File: src/rtl/nibble_serial_adder_pkg.sv
// Shared definitions for the nibble-serial adder and its adder4 datapath:
// nibble width and the sequencer state encoding.
package nibble_serial_adder_pkg;

    localparam int NIB_W = 4;

    typedef enum logic {
        IDLE = 1'b0,
        ADD  = 1'b1
    } state_t;

endpackage

File: src/rtl/nibble_serial_adder_adder4.sv
// adder4: 4-bit ripple-carry adder, one full adder per bit.
module adder4
    import nibble_serial_adder_pkg::*;
(
    output logic             cout,
    output logic [NIB_W-1:0] sum,
    input  logic [NIB_W-1:0] a,
    input  logic [NIB_W-1:0] b,
    input  logic             cin
);

    logic [NIB_W:0] carry;

    assign carry[0] = cin;

    for (genvar i = 0; i < NIB_W; i++) begin : g_bit
        assign sum[i]       = a[i] ^ b[i] ^ carry[i];
        assign carry[i + 1] = (a[i] & b[i]) | (carry[i] & (a[i] ^ b[i]));
    end

    assign cout = carry[NIB_W];

endmodule

File: src/rtl/nibble_serial_adder.sv
// nibble_serial_adder: adds two NIBBLES*4-bit operands one nibble per clock through a single adder4.
// Optional macro NSA_SUBTRACT_EN adds a 'sub' input selecting A - B.
module nibble_serial_adder
    import nibble_serial_adder_pkg::*;
#(
    parameter int NIBBLES = 4
) (
    input  logic                 clk,
    input  logic                 rst,
    input  logic                 start,
    input  logic [4*NIBBLES-1:0] op_a,
    input  logic [4*NIBBLES-1:0] op_b,
    input  logic                 cin,
`ifdef NSA_SUBTRACT_EN
    input  logic                 sub,
`endif
    output logic                 busy,
    output logic                 done,
    output logic [4*NIBBLES-1:0] result,
    output logic                 cout
);

    localparam int W     = NIB_W * NIBBLES;
    localparam int CNT_W = (NIBBLES <= 2) ? 1 : $clog2(NIBBLES);
    localparam logic [CNT_W-1:0] LAST = CNT_W'(NIBBLES - 1);

    state_t           state;
    logic [CNT_W-1:0] cnt;
    logic             carry;
    logic [W-1:0]     a_q;
    logic [W-1:0]     b_q;
    logic [W-1:0]     acc;
    logic             sub_en;
    logic [NIB_W-1:0] nib_sum;
    logic             nib_cout;

`ifdef NSA_SUBTRACT_EN
    assign sub_en = sub;
`else
    assign sub_en = 1'b0;
`endif

    // Operands shift right, so the active nibble always sits in bits [3:0].
    adder4 u_adder4 (
        .cout (nib_cout),
        .sum  (nib_sum),
        .a    (a_q[NIB_W-1:0]),
        .b    (b_q[NIB_W-1:0]),
        .cin  (carry)
    );

    assign busy = (state == ADD);

    always_ff @(posedge clk) begin
        if (rst) begin
            state  <= IDLE;
            cnt    <= '0;
            carry  <= 1'b0;
            a_q    <= '0;
            b_q    <= '0;
            acc    <= '0;
            done   <= 1'b0;
            result <= '0;
            cout   <= 1'b0;
        end else begin
            done <= 1'b0;
            case (state)
                IDLE: begin
                    if (start) begin
                        a_q   <= op_a;
                        b_q   <= sub_en ? ~op_b : op_b;
                        carry <= sub_en ? 1'b1 : cin;
                        cnt   <= '0;
                        state <= ADD;
                    end
                end
                ADD: begin
                    a_q   <= a_q >> NIB_W;
                    b_q   <= b_q >> NIB_W;
                    acc   <= {nib_sum, acc[W-1:NIB_W]};
                    carry <= nib_cout;
                    cnt   <= cnt + CNT_W'(1);
                    // Outputs only move on the final nibble, never showing partial sums.
                    if (cnt == LAST) begin
                        result <= {nib_sum, acc[W-1:NIB_W]};
                        cout   <= nib_cout;
                        done   <= 1'b1;
                        state  <= IDLE;
                    end
                end
                default: state <= IDLE;
            endcase
        end
    end

endmodule
File: config.mk
export PLATFORM = asap7
export DESIGN_NAME = nibble_serial_adder
export DESIGN_NICKNAME = d
export VERILOG_FILES = /design/src/rtl/nibble_serial_adder_pkg.sv /design/src/rtl/nibble_serial_adder_adder4.sv /design/src/rtl/nibble_serial_adder.sv
export SDC_FILE = /design/constraint.sdc
export NUM_CORES = 1
export LEC_CHECK = 0
export BUFFER_PORTS_ARGS = -buffer_cell BUFx4_ASAP7_75t_R
export CAP_MARGIN = 15
export CORE_MARGIN = 0.75
export CORE_UTILIZATION = 39
export CORNER = WC
export CTS_CLUSTER_DIAMETER = 10
export DETAILED_ROUTE_END_ITERATION = 8
export PLACE_DENSITY = 0.65
export SYNTH_ARGS = -nofsm -noshare
export SYNTH_HDL_FRONTEND = slang
export SYNTH_SLANG_ARGS = --single-unit
File: constraint.sdc
# times in ps, capacitances in fF
create_clock -name clk -period 442 [get_ports clk]
set_clock_uncertainty 15 [all_clocks]
set_input_delay 66.3 -clock clk [delete_from_list [all_inputs] [get_ports clk]]
set_output_delay 66.3 -clock clk [all_outputs]
set_load 1 [all_outputs]
# Word-level counts from Yosys, hierarchy flattened
# Cells that the tools add are included.
# classes
mul	0
eq_ne	2
n_reduce_logical	2
add_sub_neg	1
bitwise_logic	21
shift	0
mux	12
n_lt_le_gt_ge	0
div_mod_pow	0
# ops
cell	count
16-bit case mux with 2 select lines	2
16-bit two-way mux	2
1-bit bitwise AND	8
1-bit XOR	8
1-bit two-way mux	4
1-bit bitwise OR	4
1-bit case mux with 2 select lines	2
2-bit case mux with 2 select lines	1
2-bit by 1-bit adder with 2-bit output (second input constant)	1
2-bit equality test (second input constant)	1
2-bit two-way mux	1
2-bit inequality test (second input constant)	1
2-bit AND reduction	1
2-bit OR reduction	1
1-bit NOT	1
# totals
inputBits	36
mem_bits_ro	0
mem_bits_rw	0
ff_bits	70
out_inout_bits	19
mem_count	0
latch_bits	0
elab_cells	47

# Longest topological paths before layout
# Gate-level depths: netlist (run 1).
# logic_depth
depth_word	10
ltp_mapped	11
depth_no_buf	11

# Cells and area by module
# A second synthesis (run 1) with hierarchy kept.
# hier_totals
hier_cells	323
hier_area_um2	44.731
# by_module_without_submodules
mod	cells_each	area_each_um2	seq_area_each_um2	n_inst
nibble_serial_adder	311	43.332	19.246	1
adder4	12	1.400	0.000	1

# Worst setup path after synthesis (run 1)
# OpenSTA, ideal clock, no wires.
# synth_path
path_kind	register to register
startpoint	register a_q[0]
endpoint	register result[15]
t_arrival_ps	426.8
period_less_slack_ps	470.6
path_buffers	0
setup_ps	28.8
stages_incl_launch_ff	12
required_ps	398.2
slack_ps	-28.6
path_cell_list	DFFHQNx1 > INVx1 > FAx1 > INVx1 > FAx1 > INVx1 > FAx1 > INVx1 > FAx1 > INVx1 > OA21x2 > OA21x2
# synth_between
elab_chain_cells	8
word_cells_on_any_way	9
cone_classes	9 x bitwise
# synth_lines
element	line	rtl
start: declaration	nibble_serial_adder.sv:30	logic [W-1:0] a_q;
start signal: assignment	nibble_serial_adder.sv:70	a_q <= op_a;
start signal: assignment	nibble_serial_adder.sv:78	a_q <= a_q >> NIB_W;
1-bit XOR	nibble_serial_adder_adder4.sv:18	assign carry[i + 1] = (a[i] & b[i]) | (carry[i] & (a[i] ^ b[i]));
1-bit bitwise AND	nibble_serial_adder_adder4.sv:18	
1-bit bitwise OR (*)	nibble_serial_adder_adder4.sv:18	
1-bit bitwise AND (*)	nibble_serial_adder_adder4.sv:18	
1-bit bitwise OR (*)	nibble_serial_adder_adder4.sv:18	
1-bit bitwise AND (*)	nibble_serial_adder_adder4.sv:18	
1-bit bitwise OR (*)	nibble_serial_adder_adder4.sv:18	
1-bit XOR (*)	nibble_serial_adder_adder4.sv:17	assign sum[i] = a[i] ^ b[i] ^ carry[i];
end signal: assignment	nibble_serial_adder.sv:85	result <= {nib_sum, acc[W-1:NIB_W]};
end: declaration	nibble_serial_adder.sv:19	output logic [4*NIBBLES-1:0] result,
# Mark *: on every way between the ends. The rest lies on a longest branch, timed or not.
# A chain may end at the register's enable or synchronous reset.

# Worst setup path after layout (run 1)
# Same ends and word-level chain as after synthesis.

==> flow_metrics.tcl, run 1 <==
set metrics [dict create \
    groute.layer.m3.usage 0.112 \
    cts_num_sinks 66 \
    multi_input_area_sq_um 19.1 \
    worst_path_buffer_plus_inverter_count 5 \
    yosys_register_bits 66 \
    finalCoreUtilization 0.454 \
    complex_gate_fraction_of_the_synthesized_area 0.306 \
    yosysWarningCount 1 \
    cts_buffers 9 \
    post_synth_most_frequent_cells "DFFHQNx1_ASAP7_75t_R (66), OA211x2_ASAP7_75t_R (47), NAND2x1_ASAP7_75t_R (46)" \
    cts-root-buf "BUFx4_ASAP7_75t_R" \
    synth.cell_area_sq_um 44.3 \
    ff2ff_setup_slack_ps -58 \
    syn_nets 361 \
    post_synth_and_or_nand_nor_area_fraction 0.102 \
    synth_xor_xnor_area_share 0.00362 \
    rr_worst_depth 11 \
    yosysTopAreaCell "DFFHQNx1_ASAP7_75t_R" \
    setup_slack_ps -57.7 \
    critical-path-slowest-cell "DFFHQNx1_ASAP7_75t_R" \
    buffer_ports.inserted 54 \
    maximum_number_of_pins_on_one_net_before_global_route_repair 55 \
    clk-insertion-delay-late_ps 91 \
    cts.path.max_buffers 2 \
    path_depth 11 \
    finish.instance_area_sq_um 50.8 \
    gr-max-usage-layer "M2" \
    result_of_the_run "complete, but fails checks" \
    viasPerCell 6.17 \
    m3WireLength_microns 325 \
    gr_util_all_layers 0.0597 \
    via_count 2676 \
    worst_ep_arrival_time_ps 555 \
    initialDrtViolationCount 74 \
    synth_comb_area_leader "compound AO/OA/AOI/OAI gates" \
    violations_in_the_final_reports "negative setup slack" \
    place.detailed.instances 414 \
    crit_required_ps 497 \
    yosys.area.top_type_share 0.434 \
    path_max_fanout 2 \
    fp.dieArea_sq_um 148 \
    worst_r2r_startpoint "a_q[0]" \
    hold_viol_final 0 \
    syn-mean-instance-area_sq_um 0.138 \
    seq_area_frac_synth 0.434 \
    m4_global_route_usage 0.0296 \
    worst_pin_slew_ps 199 \
    clk_transition_reported_paths_ps 36 \
    detailed_place.area_sq_um 48.7 \
    finish.net_count 391 \
    fmaxAchievable_mhz 2000 \
    grt_util_m2 0.133 \
    wl_m4_microns 53 \
    drt_first_pass_iters 4 \
    min_path_cells 2 \
    initial_core_utilization 0.396 \
    power.density_cell_area_mw_per_mm2 6060 \
    max_cap_violations 0 \
    dp_slack_ps -55.6 \
    clock_tree.htree_level_count 3 \
    crit_type "reg2reg" \
    syn_inst 321 \
    route.final.wire_length_microns 678 \
    critical-path-max-stage-delay_ps 89 \
    place.detailed.hpwl_microns 469 \
    yosys.area_share.adder 0.0184 \
    count_of_unique_library_cells_instantiated_by_yosys 20 \
    core-area_sq_um 112 \
    timing_max_transition_violations_final 0 \
    type_of_the_most_critical_hold_path "in2reg" \
    max-vdd-ir-drop_uv 2580 \
    antenna_left 0 \
    gr-total-overflow 0 \
    tritoncts "done" \
    power.leakage_uw 0.588 \
    synth.area.top_cells "DFFHQNx1_ASAP7_75t_R (43%), OA211x2_ASAP7_75t_R (12%), AOI211x1_ASAP7_75t_R (9.9%)" \
    filler_cell_count 574 \
    drt_drc_violations_left 0 \
    finalWeightedCongestion 0.549 \
    final_layout_size_suffix_gt1_frac 0.447 \
    final_min_period_over_clock_period 1.13 \
    crit_path_end_kind "register" \
    die_height_microns 12.2 \
    maxSlewHeadroom 0.380 \
    num_io_pins 55 \
    type_of_element_launching_the_critical_path "register" \
    post-synth-top-count-cell "DFFHQNx1_ASAP7_75t_R" \
    setup_violation_total_in_the_final_timing_report 2 \
    ff_latch_area_sq_um 19.3 \
    grt_pass1_wl_microns 1170 \
    series_of_cell_instances_along_the_critical_path "INVx2 -> FAx1 -> INVx1 -> FAx1 -> INVx1 -> FAx1 -> INVx1 -> FAx1 -> INVx1 -> OA21x2 -> OA21x2" \
    drt-m2-wl_microns 278 \
    fp.dieW_microns 12.2 \
    worst_r2r_endpoint "result[15]" \
    worst_path_dominant_cell_family "adder cells" \
    flow.area_growth_from_synthesis_pct 14.7 \
    critPathLaunch "a_q[0]" \
    antennaDiodeCount 0 \
    ys_async_sr_fraction 0 \
    first_global_vias 2731 \
    min_period_ps 500 \
    holdWs_ps 16.7 \
    layout.cells.non_filler 434 \
    grt_setup_unrepaired "yes" \
    timing.critical_path.to "result[15]" \
    num_rows 39 \
    route.detailed.wl_per_inst_microns 1.56 \
    yosys_most_used_dff "DFFHQNx1_ASAP7_75t_R" \
]
[how the worst min path moves through the flow]
| stage | start | endpoint | slack, ps |
|---|---|---|---|
| after CTS | rst | a_q[7] | 0.1 |
| after global placement | result[1] | result[1] | 63 |
| after global routing | op_a[12] | a_q[12] | 9 |
| after detailed placement | result[2] | result[2] | 64 |
| after floorplan | cout | cout | 61 |
| final | op_a[12] | a_q[12] | 17 |
[final cells by class]
type	instances	area share
clock buffers	11	0.0281
clock inverters	5	0.00832
inverters	45	0.0404
multi-input cells	164	0.375
flip-flops and latches	66	0.379
well taps	78	0.0447
repair buffers	65	0.124
[registers in the layout, indices dropped and copies added (netlist names)]
name	count
cnt	2
done	1
carry	1
cout	1
result	16
a_q	16
b_q	16
busy	1
acc	12
[through the flow]
stage               setup TNS, ps  total power (uW)
finish                      -89.4               308
floorplan                   -55.7               201
detailed placement          -85.2               208
global placement            -56.8               207
global route                 -144               318
CTS                         -95.5               309
[cell usage in the layout (no fill, tap or decap), types with 4 or more instances in the layout]
| cell | n |
|---|---|
| OA21x2_ASAP7_75t_R | 24 |
| BUFx2_ASAP7_75t_R | 11 |
| DFFHQNx1_ASAP7_75t_R | 65 |
| BUFx4_ASAP7_75t_R | 63 |
| FAx1_ASAP7_75t_R | 4 |
| NAND2x1_ASAP7_75t_R | 46 |
| OA211x2_ASAP7_75t_R | 47 |
| INVx3_ASAP7_75t_R | 4 |
| AOI21x1_ASAP7_75t_R | 6 |
| INVx1_ASAP7_75t_R | 42 |
| AOI211x1_ASAP7_75t_R | 25 |
| AO21x1_ASAP7_75t_R | 5 |
[report_power, final]
part | total [uW] | internal (uW) | switching, uW
combinational | 47.3 | 25.2 | 21.8
sequential | 155 | 149 | 5.64
clock | 105 | 52.6 | 52.8
total | 308 | 227 | 80.2
[kinds of logic after synthesis]
family          count (synthesis)
compound gates                108
buf+inv                        91
flops                          66
simple gates                   51
fa+ha+maj                       4
xor+xnor                        1
[what timing repair did]
action	CTS	global route
hold buffers	0	1
resized for setup	0	2
setup buffers	0	3
pin swaps	0	1
gates cloned	0	0
hold endpoints to repair	0	9
endpoints found under the setup margin	3	5
[layer usage]
layer  part of all wire  vias to the layer above
M1                    -                     1110
M3                 0.48                      107
M4                0.078                       35
M6                    0                        0
M5                0.028                        0
M7                    0                        -
M2                 0.41                     1424
[worst reg2reg max path: cells and delay by family, from the launching register on]
family | cells | stage delay [ps]
fa+ha+maj | 4 | 183
flops | 1 | 89
compound gates | 2 | 66
buf+inv | 5 | 126
Note: power is estimated with default switching activity, not from simulation.
==> inputs of run 2 (changes only) <==
--- a/config.mk
+++ b/config.mk
@@ -12,7 +12,9 @@
 export CORNER = WC
 export CTS_CLUSTER_DIAMETER = 10
 export DETAILED_ROUTE_END_ITERATION = 8
+export GPL_TIMING_DRIVEN = 0
 export PLACE_DENSITY = 0.65
+export SETUP_SLACK_MARGIN = 30.0
 export SYNTH_ARGS = -nofsm -noshare
 export SYNTH_HDL_FRONTEND = slang
 export SYNTH_SLANG_ARGS = --single-unit
==> flow_metrics.tcl, run 2 (synthesis gave the netlist of run 1 again) <==
set metrics [dict create \
    fp.dieArea_sq_um 148 \
    place.detailed.hpwl_microns 566 \
    maximum_number_of_pins_on_one_net_before_global_route_repair 12 \
    crit_path_end_kind "register" \
    clk-insertion-delay-late_ps 90 \
    max-vdd-ir-drop_uv 2560 \
    fmaxAchievable_mhz 2010 \
    min_period_ps 498 \
    power.total_uw 332 \
    fp.dieW_microns 12.2 \
    initial_core_utilization 0.396 \
    clk_transition_reported_paths_ps 32 \
    critical-path-slowest-cell "DFFHQNx1_ASAP7_75t_R" \
    finalCoreUtilization 0.488 \
    cts_buffers 9 \
    power.leakage_uw 0.674 \
    crit_type "reg2reg" \
    crit_required_ps 498 \
    place.detailed.instances 452 \
    clock_tree.htree_level_count 3 \
    route.detailed.wl_per_inst_microns 1.63 \
    gr-total-overflow 0 \
    route.final.wire_length_microns 765 \
    setup_violation_total_in_the_final_timing_report 2 \
    num_io_pins 55 \
    worst_ep_arrival_time_ps 554 \
    initialDrtViolationCount 40 \
    ff2ff_setup_slack_ps -56 \
    finish.net_count 427 \
    setup_slack_ps -55.8 \
    grt_pass1_wl_microns 1270 \
    gr_util_all_layers 0.0670 \
    path_max_fanout 2 \
    layout.cells.most_common_list "DFFHQNx1_ASAP7_75t_R (66), BUFx4_ASAP7_75t_R (62), OA211x2_ASAP7_75t_R (47)" \
    power.density_cell_area_mw_per_mm2 6090 \
    maxSlewHeadroom 0.649 \
    dp_slack_ps -60.0 \
    type_of_element_launching_the_critical_path "register" \
    drt_first_pass_iters 3 \
    worst_pin_slew_ps 112 \
    buffer_ports.inserted 53 \
    worst_path_buffer_plus_inverter_count 5 \
    grt_setup_unrepaired "yes" \
    final_min_period_over_clock_period 1.13 \
    die_height_microns 12.2 \
    critical-path-max-stage-delay_ps 90 \
    flow.area_growth_from_synthesis_pct 23.2 \
    series_of_cell_instances_along_the_critical_path "INVx2 -> FAx1 -> INVx1 -> FAx1 -> INVx1 -> FAx1 -> INVx1 -> FAx1 -> INVx1 -> OA21x2 -> OA21x2" \
    cts.path.max_buffers 2 \
    max_cap_violations 0 \
    finalWeightedCongestion 0.561 \
    first_global_vias 2801 \
    largest_regs "a_q (16), b_q (16), result (16)" \
    antenna_left 0 \
    num_rows 39 \
    violations_in_the_final_reports "negative setup slack" \
    tritoncts "done" \
    viasPerCell 6.10 \
    hold_viol_final 0 \
    result_of_the_run "complete, but fails checks" \
    final_layout_size_suffix_gt1_frac 0.494 \
    timing_max_transition_violations_final 0 \
    drt_drc_violations_left 0 \
    cts_num_sinks 66 \
    via_count 2860 \
    layout.cells.most_common "DFFHQNx1_ASAP7_75t_R" \
    worst_path_dominant_cell_family "adder cells" \
    cts-root-buf "BUFx4_ASAP7_75t_R" \
    core-area_sq_um 112 \
    layout.cells.non_filler 469 \
    antennaDiodeCount 0 \
    type_of_the_most_critical_hold_path "in2reg" \
]
run 2: what timing repair did:
action / CTS / global route
pin swaps: 4 / 3
gates resized for setup: 5 / 2
setup endpoints to repair: 6 / 7
setup buffers: 2 / 0
cloned: 0 / 0
hold buffers: 0 / 0
run 2: final cells by class:
type / count / area [sq um]
sequential: 66 / 19.2
timing repair buffer: 55 / 5.55
tap: 78 / 2.27
clock buffer: 14 / 2.08
buffer: 46 / 4.24
clock inverter: 1 / 0.102
inverter: 45 / 2.04
fill: 563 / 57.4
multi-input combinational: 164 / 19.1
run 2: layer usage:
metal | wire, microns | GRT usage
M4 | 57 | 0.0298
M2 | 318 | 0.147
M5 | 23 | 0.0242
M3 | 367 | 0.129
M7 | 0 | 0
M6 | 0 | 0
run 2: stage by stage:
step	TNS [ps]	area, sq um	hold slack, ps
finish	-110	54.6	10.1
global placement	-122	52.0	62.7
CTS	-125	54.5	6.30
floorplan	-55.7	44.4	60.5
detailed placement	-118	52.0	63.5
global route	-157	54.6	6.09
run 2: worst reg2reg max path, delay by kind of cell (launching register included):
family | cells | stage delay, ps
AO/OA/AOI/OAI | 2 | 66
buffers and inverters | 5 | 128
flip-flops | 1 | 90
adder cells (fa/ha/maj) | 4 | 181
run 2: path summary, 6_finish.rpt:
check	start	endpoint	cells after the start
max	a_q[0]	result[15]	11
max reg2reg	a_q[0]	result[15]	11
min	rst	cout	3
min reg2reg	result[1]	result[1]	1
run 2: report_power, final:
group	total, uW	internal (uW)	leakage [uW]	switching (uW)
combinational	54.6	30.3	0.454	23.9
sequential	155	150	0.179	5.46
clock	123	72.9	0.0411	49.8
==> inputs of run 3 (changes only) <==
--- a/config.mk
+++ b/config.mk
@@ -13,6 +13,7 @@
 export CTS_CLUSTER_DIAMETER = 10
 export DETAILED_ROUTE_END_ITERATION = 8
 export GPL_TIMING_DRIVEN = 0
+export MAX_ROUTING_LAYER = M5
 export PLACE_DENSITY = 0.65
 export SETUP_SLACK_MARGIN = 30.0
 export SYNTH_ARGS = -nofsm -noshare
==> flow_metrics.tcl, run 3 (synthesis gave the netlist of run 1 again) <==
set metrics [dict create \
    power.leakage_uw 0.674 \
    fmaxAchievable_mhz 2010 \
    die_height_microns 12.2 \
    layout.cells.most_common "DFFHQNx1_ASAP7_75t_R" \
    num_io_pins 55 \
    initial_core_utilization 0.396 \
    route.final.wire_length_microns 763 \
    crit_required_ps 498 \
    buffer_ports.inserted 53 \
    maximum_number_of_pins_on_one_net_before_global_route_repair 12 \
    timing_max_transition_violations_final 0 \
    gr_util_all_layers 0.0872 \
    result_of_the_run "complete, but fails checks" \
    finalWeightedCongestion 0.597 \
    worst_pin_slew_ps 114 \
    min-delay-start "rst" \
    final_min_period_over_clock_period 1.12 \
    tritoncts "done" \
    m3WireLength_microns 361 \
    finish.instance_area_sq_um 54.6 \
    flow.area_growth_from_synthesis_pct 23.2 \
    core-area_sq_um 112 \
    filler_cell_count 563 \
    path_depth 11 \
    power.density_cell_area_mw_per_mm2 6090 \
    gr-total-overflow 0 \
    cts.path.max_buffers 2 \
    p_int_uw 253 \
    fp.dieW_microns 12.2 \
    worst_path_dominant_cell_family "adder cells" \
    max_cap_violations 0 \
    path_max_fanout 2 \
    crit_path_end_kind "register" \
    drt_first_pass_iters 4 \
    cts_num_sinks 66 \
    first_global_vias 2796 \
    wl_m4_microns 54 \
    place.detailed.hpwl_microns 566 \
    grt_setup_unrepaired "yes" \
    viasPerCell 6.04 \
    final_layout_size_suffix_gt1_frac 0.494 \
    via_count 2834 \
    drt-m2-wl_microns 318 \
    series_of_cell_instances_along_the_critical_path "INVx2 -> FAx1 -> INVx1 -> FAx1 -> INVx1 -> FAx1 -> INVx1 -> FAx1 -> INVx1 -> OA21x2 -> OA21x2" \
    seq_power_share 0.466 \
    violations_in_the_final_reports "negative setup slack" \
    multi_input_area_sq_um 19.1 \
    type_of_the_most_critical_hold_path "in2reg" \
    crit_type "reg2reg" \
    fraction_of_power_spent_switching_nets 0.238 \
    hold_viol_final 0 \
    cts-root-buf "BUFx4_ASAP7_75t_R" \
    power.total_uw 333 \
    drt_drc_violations_left 0 \
    clk-insertion-delay-late_ps 90 \
    worst_r2r_startpoint "a_q[0]" \
    worst_r2r_endpoint "result[15]" \
    holdWs_ps 9.41 \
    type_of_element_launching_the_critical_path "register" \
    clk_transition_reported_paths_ps 33 \
    maxSlewHeadroom 0.645 \
    fp.dieArea_sq_um 148 \
    ff2ff_setup_slack_ps -55 \
    worst_path_buffer_plus_inverter_count 5 \
    setup_slack_ps -55.2 \
    power.switching_uw 79.3 \
    antenna_left 0 \
    clock_tree.htree_level_count 3 \
    cts_hold_buf 0 \
    min_path_cells 3 \
    grt_pass1_wl_microns 1270 \
    worst_ep_arrival_time_ps 554 \
    cts_buffers 9 \
    timing.hold.worst_endpoint "cout" \
    initialDrtViolationCount 41 \
    rr_worst_depth 11 \
    setup_violation_total_in_the_final_timing_report 2 \
    max-vdd-ir-drop_uv 2570 \
    ff_latch_area_sq_um 19.2 \
    antennaDiodeCount 0 \
    num_rows 39 \
    route.detailed.wl_per_inst_microns 1.63 \
    combinationalPowerShare 0.164 \
    finish.net_count 427 \
    layout.cells.most_common_list "DFFHQNx1_ASAP7_75t_R (66), BUFx4_ASAP7_75t_R (62), OA211x2_ASAP7_75t_R (47)" \
    detailed_place.area_sq_um 52.0 \
    critical-path-max-stage-delay_ps 90 \
    clkPwrFrac 0.369 \
    critical-path-slowest-cell "DFFHQNx1_ASAP7_75t_R" \
    largest_regs "a_q (16), b_q (16), result (16)" \
    min_period_ps 497 \
]
==> run 3: cell counts in the layout (fill, tap and decap cells not counted) <==
Identical to the previous run, type by type.
==> run 3: how the worst max path moves through the flow <==
stage	from	end	slack (ps)
finish	a_q[0]	result[15]	-55
global route	a_q[0]	result[15]	-79
CTS	a_q[0]	result[15]	-63
detailed placement	a_q[0]	result[15]	-60
global placement	a_q[0]	result[15]	-62
floorplan	a_q[0]	result[15]	-29
==> run 3: through the flow <==
stage | setup TNS [ps] | setup slack, ps | cells | util
after CTS | -125 | -63.0 | 469 | 0.486
after floorplan | -55.7 | -28.6 | 321 | -
final | -109 | -55.2 | 469 | 0.488
after detailed placement | -118 | -60.0 | 452 | 0.465
after global placement | -122 | -62.2 | 452 | 0.465
after global routing | -157 | -79.5 | 469 | 0.488
==> run 3: per-layer routing <==
layer  vias up  track usage  share of wire
M1        1181            -              -
M2        1494        0.148           0.42
M3         125        0.127           0.47
M4          34       0.0280          0.071
M5           0       0.0262          0.037
M6           0            -              0
M7           -            -              0
==> run 3: layout make-up <==
cell class                      count  area share
Buffer                             46      0.0777
Clock buffer                       14      0.0382
Clock inverter                      1     0.00187
Inverter                           45      0.0374
Multi-Input combinational cell    164       0.349
Sequential cell                    66       0.352
Tap cell                           78      0.0416
Timing Repair Buffer               55       0.102
==> run 3: worst reg2reg max path: cells and delay by family (launching register included) <==
family                   cells  stage delay (ps)
adder cells (fa/ha/maj)      4              180
buffers and inverters        5              128
flip-flops                   1               90
AO/OA/AOI/OAI                2               65
==> run 3: power by group through the flow <==
stage,Combinational (uW),Clock (uW),Sequential (uW)
6_report,54.7,123,155
5_1_grt,57.7,129,156
4_1_cts,54.7,124,155
3_5_place_dp,53.8,0,160
3_3_place_gp,53.5,0,160
2_1_floorplan,41.6,0,160
==> run 3: repair_timing <==
item / 4_1_cts / 5_1_grt
endpoints found under the setup margin: 6 / 7
pin swaps: 4 / 3
setup buffers: 2 / 0
gates resized for setup: 5 / 2
